Note: the PDK is modified. The flow below ran on IHP SG13G2 with a modified .lib file, in which the cells' delays, pin capacitances and power were randomly rescaled. The results are therefore not those of the original IHP SG13G2. The other PDK files (.lef, .gds, wire RC) are unchanged.

`src/rtl/mem_spi_pkg.sv`:
```
// Constants, state encoding and frame helpers shared by the SPI memory read/write engines.
// MEM_WRITE_WREN_EN adds the WREN/GAP states used for the write-enable preamble.
package mem_spi_pkg;

  localparam logic [7:0] SPI_CMD_READ  = 8'h03;
  localparam logic [7:0] SPI_CMD_WRITE = 8'h02;
  localparam logic [7:0] SPI_CMD_WREN  = 8'h06;

  localparam logic [1:0] SIZE_BYTE = 2'b00;
  localparam logic [1:0] SIZE_HALF = 2'b01;
  localparam logic [1:0] SIZE_WORD = 2'b10;

  localparam int FRAME_W = 64;
  localparam int LEN_W   = 7;

`ifdef MEM_WRITE_WREN_EN
  typedef enum logic [2:0] {IDLE, SHIFT, DONE, WREN, GAP} wr_state_e;
`else
  typedef enum logic [1:0] {IDLE, SHIFT, DONE} wr_state_e;
`endif

  // Encoding 11 is treated as a word store.
  function automatic logic [LEN_W-1:0] frame_len(input logic [1:0] size);
    case (size)
      SIZE_BYTE: return 7'd40;
      SIZE_HALF: return 7'd48;
      default:   return 7'd64;
    endcase
  endfunction

  // Left-aligned frame; bytes beyond the frame length are never shifted out.
  function automatic logic [FRAME_W-1:0] write_frame(input logic [23:0] addr,
                                                     input logic [31:0] data);
    return {SPI_CMD_WRITE, addr, data[7:0], data[15:8], data[23:16], data[31:24]};
  endfunction

endpackage

```
`src/rtl/spi_shift_out.sv`:
```
// MSB-first SPI mode-0 serialiser: two clk cycles per bit, sclk low then high.
module spi_shift_out
  import mem_spi_pkg::*;
(
  input  logic               clk,
  input  logic               rst_n,
  input  logic               load_i,
  input  logic [FRAME_W-1:0] frame_i,
  input  logic [LEN_W-1:0]   len_i,
  output logic               sclk_o,
  output logic               mosi_o,
  output logic               last_o
);

  logic [FRAME_W-1:0] shift_q, shift_d;
  logic [LEN_W-1:0]   cnt_q, cnt_d;
  logic               phase_q, phase_d;
  logic               active_q, active_d;

  always_ff @(posedge clk or negedge rst_n) begin
    if (!rst_n) begin
      shift_q  <= '0;
      cnt_q    <= '0;
      phase_q  <= 1'b0;
      active_q <= 1'b0;
    end else begin
      shift_q  <= shift_d;
      cnt_q    <= cnt_d;
      phase_q  <= phase_d;
      active_q <= active_d;
    end
  end

  always_comb begin
    shift_d  = shift_q;
    cnt_d    = cnt_q;
    phase_d  = phase_q;
    active_d = active_q;
    if (load_i) begin
      shift_d  = frame_i;
      cnt_d    = len_i;
      phase_d  = 1'b0;
      active_d = 1'b1;
    end else if (active_q) begin
      if (!phase_q) begin
        phase_d = 1'b1;
      end else begin
        // End of high phase: advance to the next bit.
        phase_d = 1'b0;
        shift_d = {shift_q[FRAME_W-2:0], 1'b0};
        cnt_d   = cnt_q - 7'd1;
        if (cnt_q == 7'd1) active_d = 1'b0;
      end
    end
  end

  assign sclk_o = active_q & phase_q;
  assign mosi_o = active_q & shift_q[FRAME_W-1];
  assign last_o = active_q & phase_q & (cnt_q == 7'd1);

endmodule

```
`src/rtl/mem_write.sv`:
```
// SPI memory write engine: latches a store request and sends 0x02 + address + data.
// Define MEM_WRITE_WREN_EN to prefix each write with a WREN (0x06) command frame.
module mem_write
  import mem_spi_pkg::*;
(
  input  logic        clk,
  input  logic        rst_n,
  input  logic [23:0] target_address,
  input  logic [31:0] write_data,
  input  logic [1:0]  write_size,
  input  logic        start_write,
  output logic        write_done,
  output logic        sclk,
  output logic        mosi,
  output logic        cs
);

  wr_state_e          state_q, state_d;
  logic               load;
  logic [FRAME_W-1:0] frame;
  logic [LEN_W-1:0]   len;
  logic               last;

`ifdef MEM_WRITE_WREN_EN
  // The write frame is built after the preamble, so the request must be held here.
  logic [23:0] addr_q;
  logic [31:0] data_q;
  logic [1:0]  size_q;

  always_ff @(posedge clk or negedge rst_n) begin
    if (!rst_n) begin
      addr_q <= '0;
      data_q <= '0;
      size_q <= '0;
    end else if (state_q == IDLE && start_write) begin
      addr_q <= target_address;
      data_q <= write_data;
      size_q <= write_size;
    end
  end
`endif

  always_ff @(posedge clk or negedge rst_n) begin
    if (!rst_n) state_q <= IDLE;
    else        state_q <= state_d;
  end

  always_comb begin
    state_d = state_q;
    case (state_q)
`ifdef MEM_WRITE_WREN_EN
      IDLE:  if (start_write) state_d = WREN;
      WREN:  if (last) state_d = GAP;
      GAP:   state_d = SHIFT;
`else
      IDLE:  if (start_write) state_d = SHIFT;
`endif
      SHIFT: if (last) state_d = DONE;
      DONE:  if (!start_write) state_d = IDLE;
      default: state_d = IDLE;
    endcase
  end

  always_comb begin
    load       = 1'b0;
    frame      = '0;
    len        = '0;
    cs         = 1'b1;
    write_done = 1'b0;
    case (state_q)
      IDLE: begin
        if (start_write) begin
          load = 1'b1;
`ifdef MEM_WRITE_WREN_EN
          frame = {SPI_CMD_WREN, 56'd0};
          len   = 7'd8;
`else
          frame = write_frame(target_address, write_data);
          len   = frame_len(write_size);
`endif
        end
      end
`ifdef MEM_WRITE_WREN_EN
      WREN: cs = 1'b0;
      GAP: begin
        load  = 1'b1;
        frame = write_frame(addr_q, data_q);
        len   = frame_len(size_q);
      end
`endif
      SHIFT: cs = 1'b0;
      DONE:  write_done = 1'b1;
      default: ;
    endcase
  end

  spi_shift_out u_shift (
    .clk     (clk),
    .rst_n   (rst_n),
    .load_i  (load),
    .frame_i (frame),
    .len_i   (len),
    .sclk_o  (sclk),
    .mosi_o  (mosi),
    .last_o  (last)
  );

endmodule

```
`config.mk`:
```
export PLATFORM = ihp-sg13g2
export DESIGN_NAME = mem_write
export DESIGN_NICKNAME = d
export VERILOG_FILES = /design/src/rtl/mem_spi_pkg.sv /design/src/rtl/spi_shift_out.sv /design/src/rtl/mem_write.sv
export SDC_FILE = /design/constraint.sdc
export NUM_CORES = 1
export LEC_CHECK = 0
export BUFFER_PORTS_ARGS = -buffer_cell sg13g2_buf_2
export CAP_MARGIN = 25
export CORE_ASPECT_RATIO = 0.9
export CORE_MARGIN = 24
export CORE_UTILIZATION = 30
export DETAILED_ROUTE_END_ITERATION = 16
export GPL_TIMING_DRIVEN = 0
export LIB_FILES = /design/modified/sg13g2_stdcell_typ_1p20V_25C.lib
export PLACE_DENSITY_LB_ADDON = 0.12
export SLEW_MARGIN = 25
export SYNTH_ARGS = -nofsm -noshare
export SYNTH_HDL_FRONTEND = slang
export SYNTH_SLANG_ARGS = --single-unit
```
`constraint.sdc`:
```
create_clock -name clk -period 1.72 [get_ports clk]
set_clock_uncertainty 0.1 [all_clocks]
set_input_delay 0.344 -clock clk [delete_from_list [all_inputs] [get_ports clk]]
set_output_delay 0.344 -clock clk [all_outputs]
set_load 0.005 [all_outputs]
```
`ihp-sg13g2_excerpts/config.mk`:
```
# Excerpt of ihp-sg13g2/config.mk
# A value set with ?= is a default, which the design's own settings replace.
export DONT_USE_CELLS += \
sg13g2_lgcp_1 \
sg13g2_sighold \
sg13g2_slgcp_1 \
sg13g2_dfrbp_2
export MIN_ROUTING_LAYER    ?= Metal2
export MAX_ROUTING_LAYER    ?= Metal5
```
`ihp-sg13g2_excerpts/tech.lef`:
```
# Excerpt of ihp-sg13g2/lef/sg13g2_tech.lef
LAYER Metal2
  TYPE ROUTING ;
  DIRECTION VERTICAL ;
  PITCH 0.48 ;
  WIDTH 0.20 ;
END Metal2
LAYER Metal3
  TYPE ROUTING ;
  DIRECTION HORIZONTAL ;
  PITCH 0.42 ;
  WIDTH 0.20 ;
END Metal3
LAYER Metal4
  TYPE ROUTING ;
  DIRECTION VERTICAL ;
  PITCH 0.48 ;
  WIDTH 0.20 ;
END Metal4
LAYER Metal5
  TYPE ROUTING ;
  DIRECTION HORIZONTAL ;
  PITCH 0.42 ;
  WIDTH 0.20 ;
END Metal5
# Excerpt of ihp-sg13g2/lef/sg13g2_stdcell.lef
SITE CoreSite
  CLASS CORE ;
  SIZE 0.48 BY 3.78 ;
END CoreSite
```
`ihp-sg13g2_excerpts/setRC.tcl`:
```
# Excerpt of ihp-sg13g2/setRC.tcl
# kohm/um and pF/um, for estimates until the routed wires are extracted.
set_layer_rc -layer Metal2 -resistance 2.53519E-03 -capacitance 1.69121E-04
set_layer_rc -layer Metal3 -resistance 1.54329E-03 -capacitance 1.82832E-04
set_layer_rc -layer Metal4 -resistance 6.31424E-04 -capacitance 1.66454E-04
set_layer_rc -layer Metal5 -resistance 6.84051E-04 -capacitance 8.57431E-05
set_wire_rc -signal -resistance 2.07259E-03 -capacitance 1.73072E-04
set_wire_rc -clock -resistance 2.48603E-03 -capacitance 1.44812E-04
```
`ihp-sg13g2_excerpts/modified/cells.lib`:
```
/* modified .lib (not the original values) */
/* Excerpt of the modified library that the flow read. It holds, for a selection of cell families,
   the type with the most total area after synthesis of run 1. Some cells of the worst setup path
   after layout of run 1 are included. Delay tables are given for some arcs of that path, cut to the
   rows and columns near its slews and loads. The other tables are samples, cut to their first index
   points. Other cells, attributes and tables are omitted. */
/* /design/modified/sg13g2_stdcell_typ_1p20V_25C.lib (modified) */
library (sg13g2_stdcell_typ_1p20V_25C) {
  delay_model : table_lookup;
  capacitive_load_unit (1,pf);
  leakage_power_unit : "1pW";
  time_unit : "1ns";
  voltage_unit : "1V";
  nom_voltage : 1.2;
  power_lut_template (POWER_7x7ds1) {
    variable_1 : input_transition_time;
    variable_2 : total_output_net_capacitance;
  }
  lu_table_template (TIMING_DELAY_7x7ds1) {
    variable_1 : input_net_transition;
    variable_2 : total_output_net_capacitance;
  }
  power_lut_template (passive_POWER_7x1ds1) {
    variable_1 : input_transition_time;
  }
  cell (sg13g2_a21oi_1) {
    area : 9.072;
    cell_leakage_power : 61.8176;
    pin (Y) {
      direction : "output";
      function : "!((A1*A2)+B1)";
      timing () {
        related_pin : "A1";
        timing_sense : negative_unate;
        timing_type : combinational;
        cell_rise (TIMING_DELAY_7x7ds1) {
          index_1 ("0.0186, 0.0966");
          index_2 ("0.001, 0.0234, 0.039");
          values ( \
            "0.03659, 0.139388, 0.209614", \
            "0.0566653, 0.164706, 0.235263" \
          );
        }
      }
      internal_power () {
        related_pin : "B1";
        rise_power (POWER_7x7ds1) {
          index_1 ("0.0186, 0.0966");
          index_2 ("0.001, 0.0234");
          values ( \
            "0.00207249, 0.002486", \
            "0.00201756, 0.00225601" \
          );
        }
      }
    }
    pin (A1) {
      direction : "input";
      capacitance : 0.00316462;
    }
    pin (A2) {
      direction : "input";
      capacitance : 0.00320196;
    }
    pin (B1) {
      direction : "input";
      capacitance : 0.0030222;
    }
  }
  cell (sg13g2_and2_1) {
    area : 9.072;
    cell_leakage_power : 104.584;
    pin (X) {
      direction : "output";
      function : "(A*B)";
      timing () {
        related_pin : "A";
        timing_sense : positive_unate;
        timing_type : combinational;
        cell_rise (TIMING_DELAY_7x7ds1) {
          index_1 ("0.0186, 0.0966");
          index_2 ("0.001, 0.0234");
          values ( \
            "0.0377896, 0.0769967", \
            "0.0561377, 0.0958996" \
          );
        }
      }
    }
    pin (A) {
      direction : "input";
      capacitance : 0.0021866;
    }
    pin (B) {
      direction : "input";
      capacitance : 0.00218106;
    }
  }
  cell (sg13g2_buf_1) {
    area : 7.2576;
    cell_leakage_power : 51.849;
    pin (X) {
      direction : "output";
      function : "A";
      timing () {
        related_pin : "A";
        timing_sense : positive_unate;
        timing_type : combinational;
        cell_rise (TIMING_DELAY_7x7ds1) {
          index_1 ("0.0186, 0.0966, 0.174");
          index_2 ("0.001, 0.0234, 0.039, 0.0648");
          values ( \
            "0.0342936, 0.0795673, 0.109635, 0.159265", \
            "0.0572523, 0.102967, 0.133084, 0.182636", \
            "0.0716137, 0.117838, 0.147897, 0.197533" \
          );
        }
      }
    }
    pin (A) {
      direction : "input";
      capacitance : 0.00201442;
    }
  }
  cell (sg13g2_buf_2) {
    area : 9.072;
    pin (X) {
      direction : "output";
      function : "A";
      timing () {
        related_pin : "A";
        timing_sense : positive_unate;
        timing_type : combinational;
        cell_rise (TIMING_DELAY_7x7ds1) {
          index_1 ("0.0186, 0.0966, 0.174");
          index_2 ("0.001, 0.0468");
          values ( \
            "0.0386871, 0.0870794", \
            "0.0645208, 0.113659", \
            "0.0812358, 0.131396" \
          );
        }
      }
    }
    pin (A) {
      direction : "input";
      capacitance : 0.00233114;
    }
  }
  cell (sg13g2_dfrbpq_1) {
    area : 48.9888;
    cell_leakage_power : 321.625;
    pin (Q) {
      direction : "output";
      function : "IQ";
      timing () {
        related_pin : "CLK";
        timing_sense : non_unate;
        timing_type : rising_edge;
        cell_rise (TIMING_DELAY_7x7ds1) {
          index_1 ("0.0186, 0.0966");
          index_2 ("0.001, 0.0234, 0.039");
          values ( \
            "0.12036, 0.170598, 0.203951", \
            "0.14929, 0.199971, 0.233413" \
          );
        }
      }
    }
    pin (CLK) {
      direction : "input";
      capacitance : 0.00324053;
      internal_power () {
        rise_power (passive_POWER_7x1ds1) {
          index_1 ("0.0186, 0.0966, 0.174");
          values ( \
            "0.0117096, 0.0113001, 0.0113281" \
          );
        }
      }
    }
    pin (D) {
      direction : "input";
      capacitance : 0.00166096;
    }
    pin (RESET_B) {
      direction : "input";
      capacitance : 0.00595139;
    }
    ff (IQ,IQN) {
      clear : "RESET_B'";
      clocked_on : "CLK";
      next_state : "D";
    }
  }
  cell (sg13g2_inv_1) {
    area : 5.4432;
    cell_leakage_power : 42.8422;
    pin (Y) {
      direction : "output";
      function : "!(A)";
    }
    pin (A) {
      direction : "input";
      capacitance : 0.00252336;
    }
  }
  cell (sg13g2_inv_2) {
    area : 7.2576;
    pin (Y) {
      direction : "output";
      function : "!(A)";
      timing () {
        related_pin : "A";
        timing_sense : negative_unate;
        timing_type : combinational;
        cell_rise (TIMING_DELAY_7x7ds1) {
          index_1 ("0.0186, 0.0966");
          index_2 ("0.001, 0.0468, 0.078");
          values ( \
            "0.0134113, 0.0632266, 0.0956617", \
            "0.0252476, 0.095037, 0.128773" \
          );
        }
      }
    }
    pin (A) {
      direction : "input";
      capacitance : 0.00499389;
    }
  }
  cell (sg13g2_mux2_1) {
    area : 18.144;
    cell_leakage_power : 211.852;
    pin (X) {
      direction : "output";
      function : "(!S*A0)+(S*A1)";
      timing () {
        related_pin : "A0";
        timing_sense : positive_unate;
        timing_type : combinational;
        cell_rise (TIMING_DELAY_7x7ds1) {
          index_1 ("0.0186, 0.0966, 0.174");
          index_2 ("0.001, 0.0234, 0.039");
          values ( \
            "0.06221, 0.117818, 0.152772", \
            "0.0901744, 0.146045, 0.181074", \
            "0.109204, 0.165778, 0.20092" \
          );
        }
      }
    }
    pin (A0) {
      direction : "input";
      capacitance : 0.00225225;
    }
    pin (A1) {
      direction : "input";
      capacitance : 0.00233653;
    }
    pin (S) {
      direction : "input";
      capacitance : 0.00409075;
    }
  }
  cell (sg13g2_nand2_1) {
    area : 7.2576;
    cell_leakage_power : 35.7481;
    pin (Y) {
      direction : "output";
      function : "!(A*B)";
      timing () {
        related_pin : "B";
        timing_sense : negative_unate;
        timing_type : combinational;
        cell_fall (TIMING_DELAY_7x7ds1) {
          index_1 ("0.0186, 0.0966, 0.174");
          index_2 ("0.001, 0.0234");
          values ( \
            "0.030503, 0.111512", \
            "0.0519341, 0.143602", \
            "0.0643549, 0.170832" \
          );
        }
      }
      internal_power () {
        related_pin : "B";
        rise_power (POWER_7x7ds1) {
          index_1 ("0.0186, 0.0966");
          index_2 ("0.001, 0.0234");
          values ( \
            "0.00170715, 0.00183627", \
            "0.00157364, 0.00171714" \
          );
        }
      }
    }
    pin (A) {
      direction : "input";
      capacitance : 0.00279935;
    }
    pin (B) {
      direction : "input";
      capacitance : 0.00288878;
    }
  }
  cell (sg13g2_nor4_2) {
    area : 21.7728;
    cell_leakage_power : 135.684;
    pin (Y) {
      direction : "output";
      function : "!(A+B+C+D)";
      timing () {
        related_pin : "A";
        timing_sense : negative_unate;
        timing_type : combinational;
        cell_rise (TIMING_DELAY_7x7ds1) {
          index_1 ("0.0186, 0.0966");
          index_2 ("0.001, 0.0468, 0.078");
          values ( \
            "0.105644, 0.366808, 0.541969", \
            "0.129827, 0.391514, 0.567304" \
          );
        }
      }
    }
    pin (A) {
      direction : "input";
      capacitance : 0.00535576;
    }
    pin (B) {
      direction : "input";
      capacitance : 0.00531696;
    }
    pin (C) {
      direction : "input";
      capacitance : 0.00527502;
    }
    pin (D) {
      direction : "input";
      capacitance : 0.00514659;
    }
  }
  cell (sg13g2_o21ai_1) {
    area : 9.072;
    cell_leakage_power : 83.5824;
    pin (Y) {
      direction : "output";
      function : "!((A1+A2)*B1)";
      timing () {
        related_pin : "A1";
        timing_sense : negative_unate;
        timing_type : combinational;
        cell_rise (TIMING_DELAY_7x7ds1) {
          index_1 ("0.0186, 0.0966, 0.174");
          index_2 ("0.001, 0.0234, 0.039");
          values ( \
            "0.0561469, 0.187847, 0.278027", \
            "0.0800926, 0.215067, 0.305484", \
            "0.0956626, 0.238363, 0.329111" \
          );
        }
      }
    }
    pin (A1) {
      direction : "input";
      capacitance : 0.00404586;
    }
    pin (A2) {
      direction : "input";
      capacitance : 0.00400872;
    }
    pin (B1) {
      direction : "input";
      capacitance : 0.00385156;
    }
  }
  cell (sg13g2_or2_1) {
    area : 9.072;
    cell_leakage_power : 54.0006;
    pin (X) {
      direction : "output";
      function : "(A+B)";
      timing () {
        related_pin : "A";
        timing_sense : positive_unate;
        timing_type : combinational;
        cell_rise (TIMING_DELAY_7x7ds1) {
          index_1 ("0.0186, 0.0966, 0.174");
          index_2 ("0.001, 0.0234, 0.039");
          values ( \
            "0.0332564, 0.0721812, 0.0978067", \
            "0.0551829, 0.0944165, 0.120073", \
            "0.0693232, 0.10907, 0.134702" \
          );
        }
      }
    }
    pin (A) {
      direction : "input";
      capacitance : 0.00291312;
    }
    pin (B) {
      direction : "input";
      capacitance : 0.0027106;
    }
  }
  cell (sg13g2_xnor2_1) {
    area : 14.5152;
    cell_leakage_power : 97.3835;
    pin (Y) {
      direction : "output";
      function : "!(A^B)";
      timing () {
        related_pin : "A";
        timing_sense : non_unate;
        timing_type : combinational;
        cell_rise (TIMING_DELAY_7x7ds1) {
          index_1 ("0.0186, 0.0966");
          index_2 ("0.001, 0.0234");
          values ( \
            "0.0495005, 0.169638", \
            "0.0745634, 0.198911" \
          );
        }
      }
    }
    pin (A) {
      direction : "input";
      capacitance : 0.00455365;
    }
    pin (B) {
      direction : "input";
      capacitance : 0.00412153;
    }
  }
}
```
The following results are with the modified .lib, not the original.
### Word-level counts from Yosys, hierarchy flattened

Index checks and enable logic that the tools add are counted.

| word-level totals | value |
|---|---|
| register bits after elaboration | 75 |
| bits in latches | 0 |
| RAM bits | 0 |
| bits in read-only memories | 0 |
| output and inout port bits | 4 |
| memories kept | 0 |

| cells by class | value |
|---|---|
| $add $sub $neg | 1 |
| $mul | 0 |
| divide/modulo/power cells | 0 |
| order comparisons | 0 |
| equality and inequality tests | 7 |
| shift operators | 0 |
| multiplexer cells | 26 |
| bitwise operators | 3 |
| reductions and logical operators | 6 |

Operator list:

| kind | number |
|---|---|
| $mux 64 | 3 |
| $mux 58 | 2 |
| $mux 7 | 5 |
| $pmux 7 s2 | 1 |
| $mux 1 | 11 |
| $eq 7x1->1 const B | 1 |
| $sub 7x1->7 const B | 1 |
| $mux 2 | 3 |
| $ne 2x2->1 const B | 3 |
| $pmux 2 s3 | 1 |
| $eq 2x1->1 const B | 2 |
| $logic_not 2->1 | 2 |
| $reduce_bool 2->1 | 2 |
| $and 1x1->1 | 3 |
| $reduce_and 3->1 | 1 |
| $eq 2x2->1 const B | 1 |
| $reduce_and 2->1 | 1 |

### Depth between registers and ports, before layout

Gate-level depths: netlist of run 1.

| depth | value |
|---|---|
| depth in word-level cells | 5 |
| depth in mapped cells | 6 |
| depth with buffers taken out | 5 |

### By module

From an unflattened synthesis of run 1, not the netlist that was laid out.

| second synthesis, totals | value |
|---|---|
| cells, all modules | 543 |
| area, all modules | 8195.6 um^2 |

By module, submodules not included:

| module | instances | cells each | area an instance (um^2) | sequential area each (um^2) |
|---|---|---|---|---|
| spi_shift_out | 1 | 399 | 6511.9 | 3576.2 |
| mem_write | 1 | 144 | 1683.8 | 98.0 |

### Least setup slack after synthesis of run 1

No wires, ideal clock.

| timing | value |
|---|---|
| path type | input -> register |
| start | input start_write |
| end | register u_shift.cnt_q[4] |
| setup time | 93 ps |
| arrival | 726 ps |
| slack | 801 ps |
| stages | 6 |
| buffers on the path | 3 |
| path through | inv_1 -> nor3_1 -> buf_2 -> buf_2 -> buf_2 -> o21ai_1 |

| between the ends | value |
|---|---|
| longest elaborated chain between the ends | 4 |
| elaborated cells between the ends (all ways) | 8 |

Ends and longest elaborated chain:

| item | RTL line | source |
|---|---|---|
| start, declared | mem_write.sv:11 | `input logic start_write,` |
| $mux 1 | mem_write.sv:72 | `if (start_write) begin` |
| $mux 1 | mem_write.sv:70 | `case (state_q)` |
| $reduce_bool 2->1 (no source line) | -- |  |
| $reduce_and 2->1 (no source line) | -- |  |
| end signal, assigned | spi_shift_out.sv:28 | `cnt_q <= cnt_d;` |
| end, declared | spi_shift_out.sv:16 | `logic [LEN_W-1:0] cnt_q, cnt_d;` |

Parallel ways exist; a longest one is shown, timed or not.
A chain may end at the register's enable or synchronous reset.

### Worst setup path after layout of run 1

| timing | value |
|---|---|
| start | register u_shift.active_q |
| end | output sclk |

| between the ends | value |
|---|---|
| longest elaborated chain between the ends | 1 |

Ends and longest elaborated chain:

| item | RTL line | source |
|---|---|---|
| start, declared | spi_shift_out.sv:18 | `logic active_q, active_d;` |
| start signal, assigned | spi_shift_out.sv:30 | `active_q <= active_d;` |
| $and 1x1->1 | spi_shift_out.sv:57 | `assign sclk_o = active_q & phase_q;` |
| end, declared | mem_write.sv:13 | `output logic sclk,` |

No other way between the ends.

### Use of the excerpt's cells after synthesis of run 1

Instances and area:

| cell type | number | area of all instances (um^2) |
|---|---|---|
| dfrbpq_1 | 75 | 3674.2 |
| a21oi_1 | 64 | 580.6 |
| nand2_1 | 76 | 551.6 |
| o21ai_1 | 60 | 544.3 |
| and2_1 | 56 | 508.0 |
| buf_1 | 19 | 137.9 |
| buf_2 | 9 | 81.6 |
| nor4_2 | 2 | 43.5 |
| xnor2_1 | 3 | 43.5 |
| or2_1 | 4 | 36.3 |
| inv_1 | 4 | 21.8 |
| mux2_1 | 1 | 18.1 |
| inv_2 | 1 | 7.3 |
| other types (11) | 22 | 228.5 |
| total | 396 | 6477.3 |

### Worst setup path after layout of run 1, arc by arc

Loads are pin plus wire capacitance. Wire resistance can move a delay away from a plain table lookup.

| start of the path | value |
|---|---|
| path type | register -> output |
| clock arrival at the launching flip-flop | 0.1795 ns |

Arc by arc:

| cell type | arc | transitions | input wire delay (ns) | input slew (ns) | output load (pF) | arc delay (ns) | output arrival (ns) |
|---|---|---|---|---|---|---|---|
| dfrbpq_1 | CLK to Q | rise to rise | 0.0000 | 0.0165 | 0.0292 | 0.1821 | 0.3616 |
| nand2_1 | B to Y | rise to fall | 0.0001 | 0.0957 | 0.0088 | 0.0834 | 0.4451 |
| inv_2 | A to Y | fall to rise | 0.0000 | 0.0576 | 0.0120 | 0.0336 | 0.4788 |
| buf_1 | A to X | rise to rise | 0.0000 | 0.0279 | 0.0462 | 0.1257 | 0.6045 |
| buf_1 | A to X | rise to rise | 0.0015 | 0.1333 | 0.0179 | 0.0985 | 0.7045 |
| buf_2 | A to X | rise to rise | 0.0004 | 0.0566 | 0.0082 | 0.0589 | 0.7638 |

| end of the path | value |
|---|---|
| arrival | 0.7639 ns |
| data required time | 1.2760 ns |
| slack | 0.5121 ns |

The following results are with the modified .lib, not the original.
==> summary.md, run 1 <==
| Metric | Value |
|---|---|
| Critical path's most frequent cell | `buf_1` |
| Post-CTS Hold Buffers | `0` |
| Max-fanout violation count | `1` |
| First drt pass iteration count | `4` |
| Tap cell count | `0` |
| Final Cycle Share | `0.702` |
| Worst vdd ir | `roughly 13 mV` |
| Setup TNS | `0 ns` |
| YS warnings | `1` |
| Placed inst area | `7360 um^2` |
| Gate Count Post-Synth | `roughly 400` |
| Worst Hold Class | `flop to flop` |
| Total track usage | `0.0515` |
| Final HPWL DP | `10,900 um` |
| Fin util | `0.389` |
| Part of the power in registers | `0.544` |
| Max-slew headroom | `0.924` |
| Area Overhead vs Synth | `26.2%` |
| Hold Crit Depth | `2` |
| Initial Util | `0.308` |
| Drc violations | `0` |
| Cell Pwr Density | `approximately 840 nW/um^2` |
| Yosys cell types | `24` |
| RSZ-0062 raised after global routing | `false` |
| Die width | `just over 200 um` |
| Post-DR vias/cell | `between 5 and 6` |
| R2R depth | `7` |
| Die Y | `between 150 and 200 um` |
| Die ar. | `38,000 um^2` |
| Final setup fails | `0` |
| Critical Path End Type | `primary output` |
| Site row count | `36` |
| CP Cell Sequence | `nand2_1 -> inv_2 -> buf_1 -> buf_1 -> buf_2` |
| Htree depth | `4` |
| Final Max Slew Viols | `0` |
| Cell Area, Synth | `roughly 6500 um^2` |
| CTS Root Cell | `buf_8` |
| Post-synthesis sequential area ratio | `0.567` |
| Worst Path Buf+Inv | `4` |
| Worst-margin pin slew | `around 0.19 ns` |
| Mean post-synth cell area | `16.4 um^2` |
| Min Tclk post-route | `roughly 1.2 ns` |
| Switching power total | `roughly 1.8 mW` |
| WP data arrival | `0.76 ns` |
| Clk buf depth | `2` |
| Wire per inst | `~27 um` |
| Number of max-cap violations | `0` |
| Critical Path Fanout Max | `8` |
| Vias in the first global route | `about 3.3k` |
| R2r setup slk | `0.70 ns` |
| Port Buf Inserts | `64` |
| Max incr delay on CP | `0.18 ns` |
| Wire length on Metal2 | `a little under 7000 um` |
| Total vias in the final route | `a little under 3k` |
| FF-to-FF Start | `state_q[0]` |
| Total gr overflow | `0` |
| Worst-path clk slew | `0.02 ns` |
| Pleak | `447 nW` |
| CTS Buf Count | `17` |
| Post-CTS setup buffers | `0` |
| Design Area, Final | `8180 um^2` |
| CP top delay family | `buffers and inverters` |
| Final wirelength | `14,000 um` |
| Crit Path Class | `flop to primary output` |
| Pin count of the biggest net entering global routing | `17` |
| Logic pwr share | `0.230` |
| Fillers | `1,344` |
| Final net count | `around 580` |
| Initial antenna violation count | `0` |
| Post-route ant nets | `0` |
| Hold Path Origin | `u_shift.shift_q[61]` |
| Hold Fails Final Rpt | `0` |
| Sw frac | `0.258` |
| Share of post-route cells with drive strength above 1 | `0.191` |
| Required time of the critical path | `around 1.3 ns` |
| Initial drt markers | `120` |
| Clk network pwr share | `0.226` |
| GPL Wtd Cong | `slightly above 0.5` |
| Clock sinks | `between 70 and 80` |
| Synthesis-stage register bit count | `between 70 and 80` |
| Hold Path Sink | `u_shift.shift_q[62]` |
| Clock Latency Late Sink | `around 0.18 ns` |
| First-pass GRT wire length | `22,100 um` |
| IO Pins | `65` |
| R2R Path End | `u_shift.shift_q[20]` |
| Ant diodes | `0` |
| Metal3 routed WL | `6970 um` |
| Failing checks | `max-fanout violations` |
| CP Launch Type | `flop` |
| Post_cts resized | `0` |
| Fin Hold WS | `between 0.1 and 0.15 ns` |
| CTS tree | `built` |
| Internal power | `5.08 mW` |
| Fmax | `between 800 and 900 MHz` |
| Syn_nets | `457` |
| Core ar. | `approximately 21,000 um^2` |
| Slowest cell on crit path | `dfrbpq_1` |
| Routed length on Metal4 | `~180 um` |
| Status | `finished with violations` |
worst reg2reg max path: cells and delay by family, from the launching register on:
kind	cells	stage delay [ns]
compound gates	1	0.09
flops	1	0.14
buf+inv	5	0.52
simple gates	1	0.09
worst max-delay path by stage:
stage                startpoint                  end  slack, ns  depth (start not counted)
3_5_place_dp        start_write   u_shift.shift_q[4]       0.40                          9
3_3_place_gp              rst_n  u_shift.shift_q[42]       0.32                          1
6_report       u_shift.active_q                 sclk       0.51                          5
5_1_grt        u_shift.active_q                 sclk       0.41                          5
4_1_cts        u_shift.active_q                 sclk       0.46                          5
2_1_floorplan       start_write     u_shift.cnt_q[4]       0.80                          6
cells by family (layout without fill, tap and decap cells):
family | Yosys count | after routing | synth area share
AND/OR/NAND/NOR | 155 | 155 | 0.201
AO/OA/AOI/OAI | 127 | 127 | 0.179
flip-flops | 75 | 75 | 0.567
buffers and inverters | 34 | 161 | 0.0406
XOR/XNOR | 4 | 4 | 0.00896
multiplexers | 1 | 1 | 0.00280
flip-flops by register name, summed over array words and instances, names as in the netlist:
| name | flops |
|---|---|
| u_shift.active_q | 1 |
| u_shift.phase_q | 1 |
| u_shift.shift_q | 64 |
| state_q | 2 |
| u_shift.cnt_q | 7 |
layout make-up:
| cell class | count | area (um^2) | share of cell area |
|---|---|---|---|
| clock buffers | 22 | 822 | 0.101 |
| repair buffers | 105 | 878 | 0.107 |
| multi-input cells | 287 | 2540 | 0.311 |
| plain buffers | 29 | 234 | 0.0286 |
| flip-flops and latches | 75 | 3670 | 0.449 |
| inverters | 5 | 29.0 | 0.00355 |
power groups by stage:
stage | sequential, mW | clock [mW] | combinational [mW]
2_1_floorplan | 3.69 | 0 | 1.09
3_3_place_gp | 3.74 | 0 | 1.46
3_5_place_dp | 3.74 | 0 | 1.59
4_1_cts | 3.73 | 1.58 | 1.60
5_1_grt | 3.78 | 1.65 | 1.81
6_report | 3.73 | 1.55 | 1.57
cells in the mapped netlist, drive strengths merged:
cell	number	area, um^2
nor3	3	34.5
nand3b	2	25.4
xor2	1	14.5
dfrbpq	75	3670
nor2b	3	27.2
nor4	2	43.5
inv	5	29.0
or4	1	14.5
nor2	5	36.3
a21o	1	12.7
buf	29	234
a21oi	64	581
nand2	76	552
o21ai	60	544
mux2	1	18.1
xnor2	3	43.5
nand2b	3	27.2
or2	4	36.3
and2	56	508
a22oi	2	21.7
through the flow:
step / instances / worst slack [ns] / power [mW]
after floorplan: 396 / 0.801 / 4.78
after global placement: 460 / 0.324 / 5.20
after detailed placement: 501 / 0.398 / 5.33
after CTS: 523 / 0.458 / 6.90
after global routing: 523 / 0.410 / 7.25
final: 523 / 0.512 / 6.85
routing by layer:
layer | share of wire | global-route usage
Metal3 | 0.50 | 0.0910
Metal4 | 0.013 | 0
Metal5 | 0 | 0
Metal2 | 0.49 | 0.117
cell usage in the layout, fill, tap and decap left out:
| master | n |
|---|---|
| o21ai_1 | 60 |
| nand3b_1 | 2 |
| nor3_1 | 2 |
| mux2_1 | 1 |
| nor2b_1 | 3 |
| nor3_2 | 1 |
| buf_1 | 60 |
| a21oi_1 | 64 |
| dfrbpq_1 | 75 |
| or4_1 | 1 |
| xnor2_1 | 3 |
| nor4_2 | 2 |
| a22oi_1 | 2 |
| a21o_1 | 1 |
| buf_4 | 6 |
| inv_2 | 1 |
| buf_8 | 1 |
| buf_16 | 16 |
| inv_1 | 4 |
| nor2_1 | 5 |
| nand2b_1 | 3 |
| xor2_1 | 1 |
| buf_2 | 73 |
| and2_1 | 56 |
| or2_1 | 4 |
| nand2_1 | 76 |
Power figures use the tool's default switching activity.
==> run 2, diff against run 1 <==
ABC_AREA = 1   (was not set)
clock period = 1.1 ns   (was 1.72 ns; I/O delays follow)
The following results are with the modified .lib, not the original.
==> summary.md, run 2 <==
| Metric | Value |
|---|---|
| Setup crit start | `state_q[1]` |
| Core ar. | `19,900 um^2 (-5.2%)` |
| Total gr overflow | `0 (unchanged)` |
| Syn_nets | `432 (-5.5%)` |
| Total vias in the final route | `2,809 (-5.5%)` |
| Number of max-cap violations | `0 (unchanged)` |
| Share of post-route cells with drive strength above 1 | `0.249 (+0.0583)` |
| Worst Path Buf+Inv | `7 (+3)` |
| Cell Pwr Density | `1420 nW/um^2 (+69%)` |
| R2R Path End | `u_shift.shift_q[3]` |
| Post-synthesis xor/xnor area fraction | `0 (-0.00896)` |
| Site row count | `35 (-2.8%)` |
| Most common cell in the netlist | `nand2_1` |
| R2R depth | `10 (+3)` |
| Crit path to | `u_shift.shift_q[3]` |
| Cell Area, Synth | `6130 um^2 (-5.3%)` |
| Critical Path End Type | `flop` |
| Max reg flops | `64 (unchanged)` |
| Multiplexer area fraction after synthesis | `0 (-0.00280)` |
| Final wirelength | `14,000 um (about the same)` |
| Die ar. | `36,500 um^2 (-4.0%)` |
| Ys flop type | `dfrbpq_1` |
| Commonest non-fill, non-tap cell in the layout | `nand2_1` |
| R2r setup slk | `0.09 ns (-0.61 ns)` |
| Final setup fails | `0 (unchanged)` |
| Initial antenna violation count | `0 (unchanged)` |
| Worst vdd ir | `13.2 mV (+4.1%)` |
| Pin count of the biggest net entering global routing | `17 (unchanged)` |
| Drc violations | `0 (unchanged)` |
| Clock sinks | `75 (unchanged)` |
| Mean post-synth cell area | `16.5 um^2 (+1.1%)` |
| Largest regs | `u_shift.shift_q: 64 flops, u_shift.cnt_q: 7 flops, state_q: 2 flops` |
| Vias in the first global route | `3,207 (-2.6%)` |
| Finished Layout Cells | `489 (-6.5%)` |
| Fillers | `1,298 (-3.4%)` |
| Gate Count Post-Synth | `371 (-6.3%)` |
| Worst-path clk slew | `0.02 ns (about the same)` |
| Routed length on Metal4 | `69 um (-61%)` |
| Area Overhead vs Synth | `27.8%` |
| Port Buf Inserts | `64 (unchanged)` |
| Main combinational cell family by area after synthesis | `simple AND/OR/NAND/NOR gates` |
| Yosys top cell area share | `0.599 (+0.0318)` |
| Ant diodes | `0 (unchanged)` |
| Final Cycle Share | `0.920` |
| CP Cell Sequence | `inv_1 -> and3_2 -> buf_8 -> buf_2 -> nor2_2 -> buf_2 -> inv_2 -> buf_2 -> buf_2 -> o21ai_1` |
| Slowest cell on crit path | `dfrbpq_1` |
| Commonest cells in the netlist | `nand2_1, dfrbpq_1, inv_1` |
| Reg with most FFs | `u_shift.shift_q` |
| Stages on the worst setup path | `10 (+5)` |
| Max incr delay on CP | `0.13 ns (-0.05 ns)` |
| First-pass GRT wire length | `22,000 um (-0.29%)` |
| Largest cells by area after synthesis | `dfrbpq_1, nand2_1, o21ai_1` |
| Worst-margin pin slew | `0.190 ns (-0.000619 ns)` |
| Final net count | `547 (-5.9%)` |
| Clock Latency Late Sink | `0.18 ns (about the same)` |
| YS warnings | `1 (unchanged)` |
| Failing checks | `max-fanout violations` |
| CTS Root Cell | `buf_8` |
| Critical path's most frequent cell | `buf_2` |
| FF-to-FF Start | `state_q[1]` |
| Fmax | `988 MHz` |
| Max-slew headroom | `0.924 (about the same)` |
| Status | `finished with violations` |
| Die width | `199 um (-2.1%)` |
| WP data arrival | `0.99 ns (+0.23 ns)` |
| Tap cell count | `0 (unchanged)` |
| CTS tree | `built` |
| Hold Fails Final Rpt | `0 (unchanged)` |
| Wire per inst | `28.7 um (+6.9%)` |
| Hold Crit Depth | `3 (+1)` |
| IO Pins | `65 (unchanged)` |
| Post-DR vias/cell | `5.74 (+1.1%)` |
| Required time of the critical path | `1.08 ns (-0.20 ns)` |
| Post-CTS Hold Buffers | `0 (unchanged)` |
| CP top delay family | `buffers and inverters` |
| CTS Buf Count | `17 (unchanged)` |
| Wire length on Metal2 | `6950 um (+0.93%)` |
| Dpl cells | `466 (-7.0%)` |
| Yosys top cell by area | `dfrbpq_1` |
| Min Tclk post-route | `~1.0 ns` |
| RSZ-0062 raised after global routing | `false` |
| CP Launch Type | `flop` |
| Hold Path Origin | `write_data[24]` |
| Post-route ant nets | `0 (unchanged)` |
| Commonest cells after routing, fill and taps aside | `nand2_1, buf_2, dfrbpq_1` |
| Pwr Total | `11.1 mW (+62%)` |
| Yosys cell types | `22 (-8.3%)` |
| First drt pass iteration count | `4 (unchanged)` |
| Final HPWL DP | `10,900 um (+0.15%)` |
| Compound-Gate Fraction of Synth Area | `0.124 (-0.0546)` |
| Initial Util | `0.308 (-0.000328)` |
| Initial drt markers | `169 (+41%)` |
| Critical Path Fanout Max | `8 (unchanged)` |
| Synthesis-stage register bit count | `75 (unchanged)` |
| Final Max Slew Viols | `0 (unchanged)` |
| Register area | `3670 um^2 (unchanged)` |
| Worst Hold Class | `primary input to flop` |
| Die Y | `184 um (-2.0%)` |
| Post-synthesis sequential area ratio | `0.599 (+0.0318)` |
| Htree depth | `4 (unchanged)` |
| Crit Path Class | `flop to flop` |
| Metal3 routed WL | `7010 um (+0.62%)` |
| GPL Wtd Cong | `0.501 (-1.0%)` |
| Pleak | `417 nW (-6.7%)` |
| Simple-Gate Fraction of Synth Area | `0.200 (-0.00113)` |
| Total track usage | `0.0547 (+0.00321)` |
| Max-fanout violation count | `1 (unchanged)` |
| Clk buf depth | `2 (unchanged)` |
| Multi-input combinational cell area | `2000 um^2 (-21%)` |
==> run 2: how the worst min path moves through the flow <==
stage	end	slack (ns)
6_report	u_shift.shift_q[0]	0.08
5_1_grt	u_shift.shift_q[0]	0.07
4_1_cts	u_shift.shift_q[0]	0.07
3_5_place_dp	u_shift.shift_q[63]	0.12
3_3_place_gp	u_shift.shift_q[56]	0.12
2_1_floorplan	u_shift.shift_q[57]	0.11
==> run 2: metal layers <==
| layer | global-route usage | share of wire | vias to the layer above |
|---|---|---|---|
| Metal3 | 0.0976 | 0.50 | 17 |
| Metal2 | 0.124 | 0.50 | 1275 |
| Metal5 | 0 | 0 | - |
| Metal4 | 0 | 0.0049 | 0 |
| Metal1 | - | - | 1517 |
==> run 2: logic make-up (layout without fill, tap and decap cells) <==
group	count (synthesis)	after routing
compound gates	78	78
simple gates	155	155
flops	75	75
buf+inv	63	181
==> run 2: what timing repair did <==
action                                  4_1_cts  5_1_grt
gates resized for setup                       8       13
endpoints found under the setup margin       49       50
setup buffers                                 1        0
pin swaps                                     2        2
==> run 2: cell type report <==
type | instances | area share
Inverter | 43 | 0.0312
Timing Repair Buffer | 96 | 0.112
Sequential cell | 75 | 0.469
Buffer | 20 | 0.0289
Clock buffer | 22 | 0.105
Multi-Input combinational cell | 233 | 0.255
==> run 2: where the power goes <==
group / internal [mW] / switching [mW]
registers: 5.60 / 0.292
clock network: 1.48 / 0.933
logic: 0.980 / 1.83
==> run 2: worst reg2reg max path: stages (launching register included) <==
cell,delay [ns]
dfrbpq_1,0.13
inv_1,0.03
and3_2,0.05
buf_8,0.05
buf_2,0.08
nor2_2,0.08
buf_2,0.07
inv_2,0.06
buf_2,0.07
buf_2,0.09
o21ai_1,0.10
==> run 2: per-stage QoR <==
| step | hold WS [ns] | worst slack (ns) | area [um^2] | TNS (ns) | util |
|---|---|---|---|---|---|
| 2_1_floorplan | 0.108 | 0.311 | 6130 | 0 | - |
| 3_3_place_gp | 0.119 | -0.152 | 6720 | -9.85 | 0.337 |
| 3_5_place_dp | 0.123 | -0.262 | 6940 | -12.01 | 0.348 |
| 4_1_cts | 0.0696 | 0.00130 | 7790 | 0 | 0.391 |
| 5_1_grt | 0.0728 | 0.00806 | 7840 | 0 | 0.393 |
| 6_report | 0.0773 | 0.0876 | 7840 | 0 | 0.393 |
==> run 3, diff against run 2 <==
CORE_UTILIZATION = 50   (was 30)
CTS_CLUSTER_SIZE = 7   (was not set)
The following results are with the modified .lib, not the original.
==> summary.md, run 3 (synthesized netlist as in run 2, its figures left out) <==
| Metric | Value |
|---|---|
| Status | `finished with violations` |
| Failing checks | `max-fanout violations` |
| Reg with most FFs | `u_shift.shift_q` |
| Critical Path End Type | `flop` |
| Critical Path Fanout Max | `8 (unchanged)` |
| Final Max Slew Viols | `0 (unchanged)` |
| Share of post-route cells with drive strength above 1 | `0.242 (-0.00713)` |
| Final Cycle Share | `0.930 (+0.00929)` |
| Htree depth | `4 (unchanged)` |
| CP Launch Type | `flop` |
| Logic pwr share | `0.266 (+0.013)` |
| Initial Util | `0.515 (+0.208)` |
| Largest regs | `u_shift.shift_q: 64 flops, u_shift.cnt_q: 7 flops, state_q: 2 flops` |
| CTS Root Cell | `buf_4` |
| Total gr overflow | `0 (unchanged)` |
| Post-DR vias/cell | `5.80 (+0.94%)` |
| Required time of the critical path | `1.11 ns (+0.03 ns)` |
| Crit Path Class | `flop to flop` |
| Pin count of the biggest net entering global routing | `17 (unchanged)` |
| Max-fanout violation count | `1 (unchanged)` |
| Worst Hold Class | `primary input to flop` |
| Core ar. | `11,900 um^2 (-40%)` |
| Number of max-cap violations | `0 (unchanged)` |
| CTS tree | `built` |
| Post-route ant nets | `0 (unchanged)` |
| Die Y | `153 um (-17%)` |
| Die width | `165 um (-17%)` |
| WP data arrival | `1.04 ns (+0.05 ns)` |
| Site row count | `27 (-23%)` |
| Worst vdd ir | `20.1 mV (+53%)` |
| Max reg flops | `64 (unchanged)` |
| Design Area, Final | `7480 um^2 (-4.6%)` |
| Fmax | `978 MHz (-1.0%)` |
| Worst-path clk slew | `0.02 ns (about the same)` |
| CTS Buf Count | `17 (unchanged)` |
| Final net count | `549 (+0.37%)` |
| Die ar. | `25,200 um^2 (-31%)` |
| Clock sinks | `75 (unchanged)` |
| Hold Path Origin | `start_write` |
| Clk buf depth | `2 (unchanged)` |
| First-pass GRT wire length | `19,600 um (-11%)` |
| Final setup fails | `0 (unchanged)` |
| Cell Pwr Density | `1360 nW/um^2 (-4.4%)` |
| Min Tclk post-route | `1.02 ns (+0.0102 ns)` |
| Wire per inst | `25.1 um (-12%)` |
| FF-to-FF Start | `state_q[1]` |
| Switching power total | `2.80 mW (-8.4%)` |
| First drt pass iteration count | `4 (unchanged)` |
| Final Worst Setup Slack | `0.0774 ns (-0.0102 ns)` |
| Fin Hold WS | `0.0471 ns (-0.0302 ns)` |
| Setup TNS | `0 ns (unchanged)` |
| Initial antenna violation count | `0 (unchanged)` |
| Commonest non-fill, non-tap cell in the layout | `nand2_1` |
| IO Pins | `65 (unchanged)` |
| Area Overhead vs Synth | `21.9%` |
| Internal power | `7.35 mW (-8.9%)` |
| Clk network pwr share | `0.153 (-0.064)` |
| Multi-input combinational cell area | `2000 um^2 (unchanged)` |
| Commonest cells after routing, fill and taps aside | `nand2_1, buf_2, dfrbpq_1` |
| Tap cell count | `0 (unchanged)` |
| Port Buf Inserts | `64 (unchanged)` |
| Dpl ws | `-0.233 ns (+0.0291 ns)` |
| Post-CTS Hold Buffers | `0 (unchanged)` |
| Pleak | `170 nW (-59%)` |
| Register area | `3670 um^2 (unchanged)` |
| Setup crit start | `state_q[1]` |
| GPL Wtd Cong | `0.481 (-3.9%)` |
| Final HPWL DP | `9640 um (-12%)` |
| Ant diodes | `0 (unchanged)` |
| Placed inst area | `6950 um^2 (+0.21%)` |
| Worst-margin pin slew | `0.186 ns (-0.00300 ns)` |
| Fillers | `627 (-52%)` |
| Final wirelength | `12,300 um (-12%)` |
| Part of the power in registers | `0.581 (+0.051)` |
| Total vias in the final route | `2,847 (+1.4%)` |
| Sw frac | `0.276 (+0.00110)` |
| Max-slew headroom | `0.926 (+0.00120)` |
| Total track usage | `0.0692 (+0.0145)` |
| Drc violations | `0 (unchanged)` |
| Vias in the first global route | `3,114 (-2.9%)` |
| Hold Fails Final Rpt | `0 (unchanged)` |
| Initial drt markers | `170 (+0.59%)` |
| Clock Latency Late Sink | `0.21 ns (+0.03 ns)` |
[run 3: changes by cell type in the layout (fill, tap and decap cells not counted), sizes merged]
cell,before,now
buf,138,140
[run 3: through the flow]
step,util,instances,power [mW]
detailed placement,0.584,468,8.53
CTS,0.624,490,10.1
finish,0.628,491,10.1
global route,0.628,491,10.7
floorplan,-,371,7.57
global placement,0.564,435,8.28
[run 3: worst paths after layout]
path	slack (ns)	to	depth (start not counted)
min	0.05	state_q[1]	3
max reg2reg	0.08	u_shift.shift_q[56]	11
min reg2reg	0.12	u_shift.shift_q[59]	2
min in group asynchronous	0.22	u_shift.shift_q[45]	3
max in group asynchronous	0.44	u_shift.cnt_q[2]	4
max	0.08	u_shift.shift_q[56]	11
[run 3: final cells by class]
type,count,share of cell area
multi-input combinational,233,0.267
timing repair buffer,98,0.117
sequential,75,0.491
clock buffer,22,0.0621
inverter,43,0.0327
buffer,20,0.0303
[run 3: critical path: stages, from the launching register on]
cell and delay [ns]:
dfrbpq_1 0.14, inv_1 0.03, and3_2 0.05, buf_8 0.05
buf_2 0.08, nor2_2 0.09, buf_2 0.08, buf_4 0.08
buf_8 0.05, buf_2 0.08, nand2_1 0.06, o21ai_1 0.03
[run 3: routing by layer]
metal	vias to the layer above	share of wire	wire, um	track usage
Metal5	-	0	0	0
Metal4	0	0.015	189	0
Metal3	36	0.47	5820	0.117
Metal2	1286	0.51	6320	0.164
Metal1	1525	-	-	-
[run 3: repair_timing]
action / CTS / global route
setup buffers: 0 / 1
pin swaps: 0 / 2
endpoints found under the setup margin: 46 / 43
resized for setup: 7 / 11
[run 3: power groups by stage]
stage | logic [mW] | registers, mW | clock network (mW)
finish | 2.70 | 5.89 | 1.55
detailed placement | 2.61 | 5.91 | 0
global placement | 2.38 | 5.90 | 0
CTS | 2.66 | 5.90 | 1.58
floorplan | 1.74 | 5.83 | 0
global route | 3.08 | 5.97 | 1.69
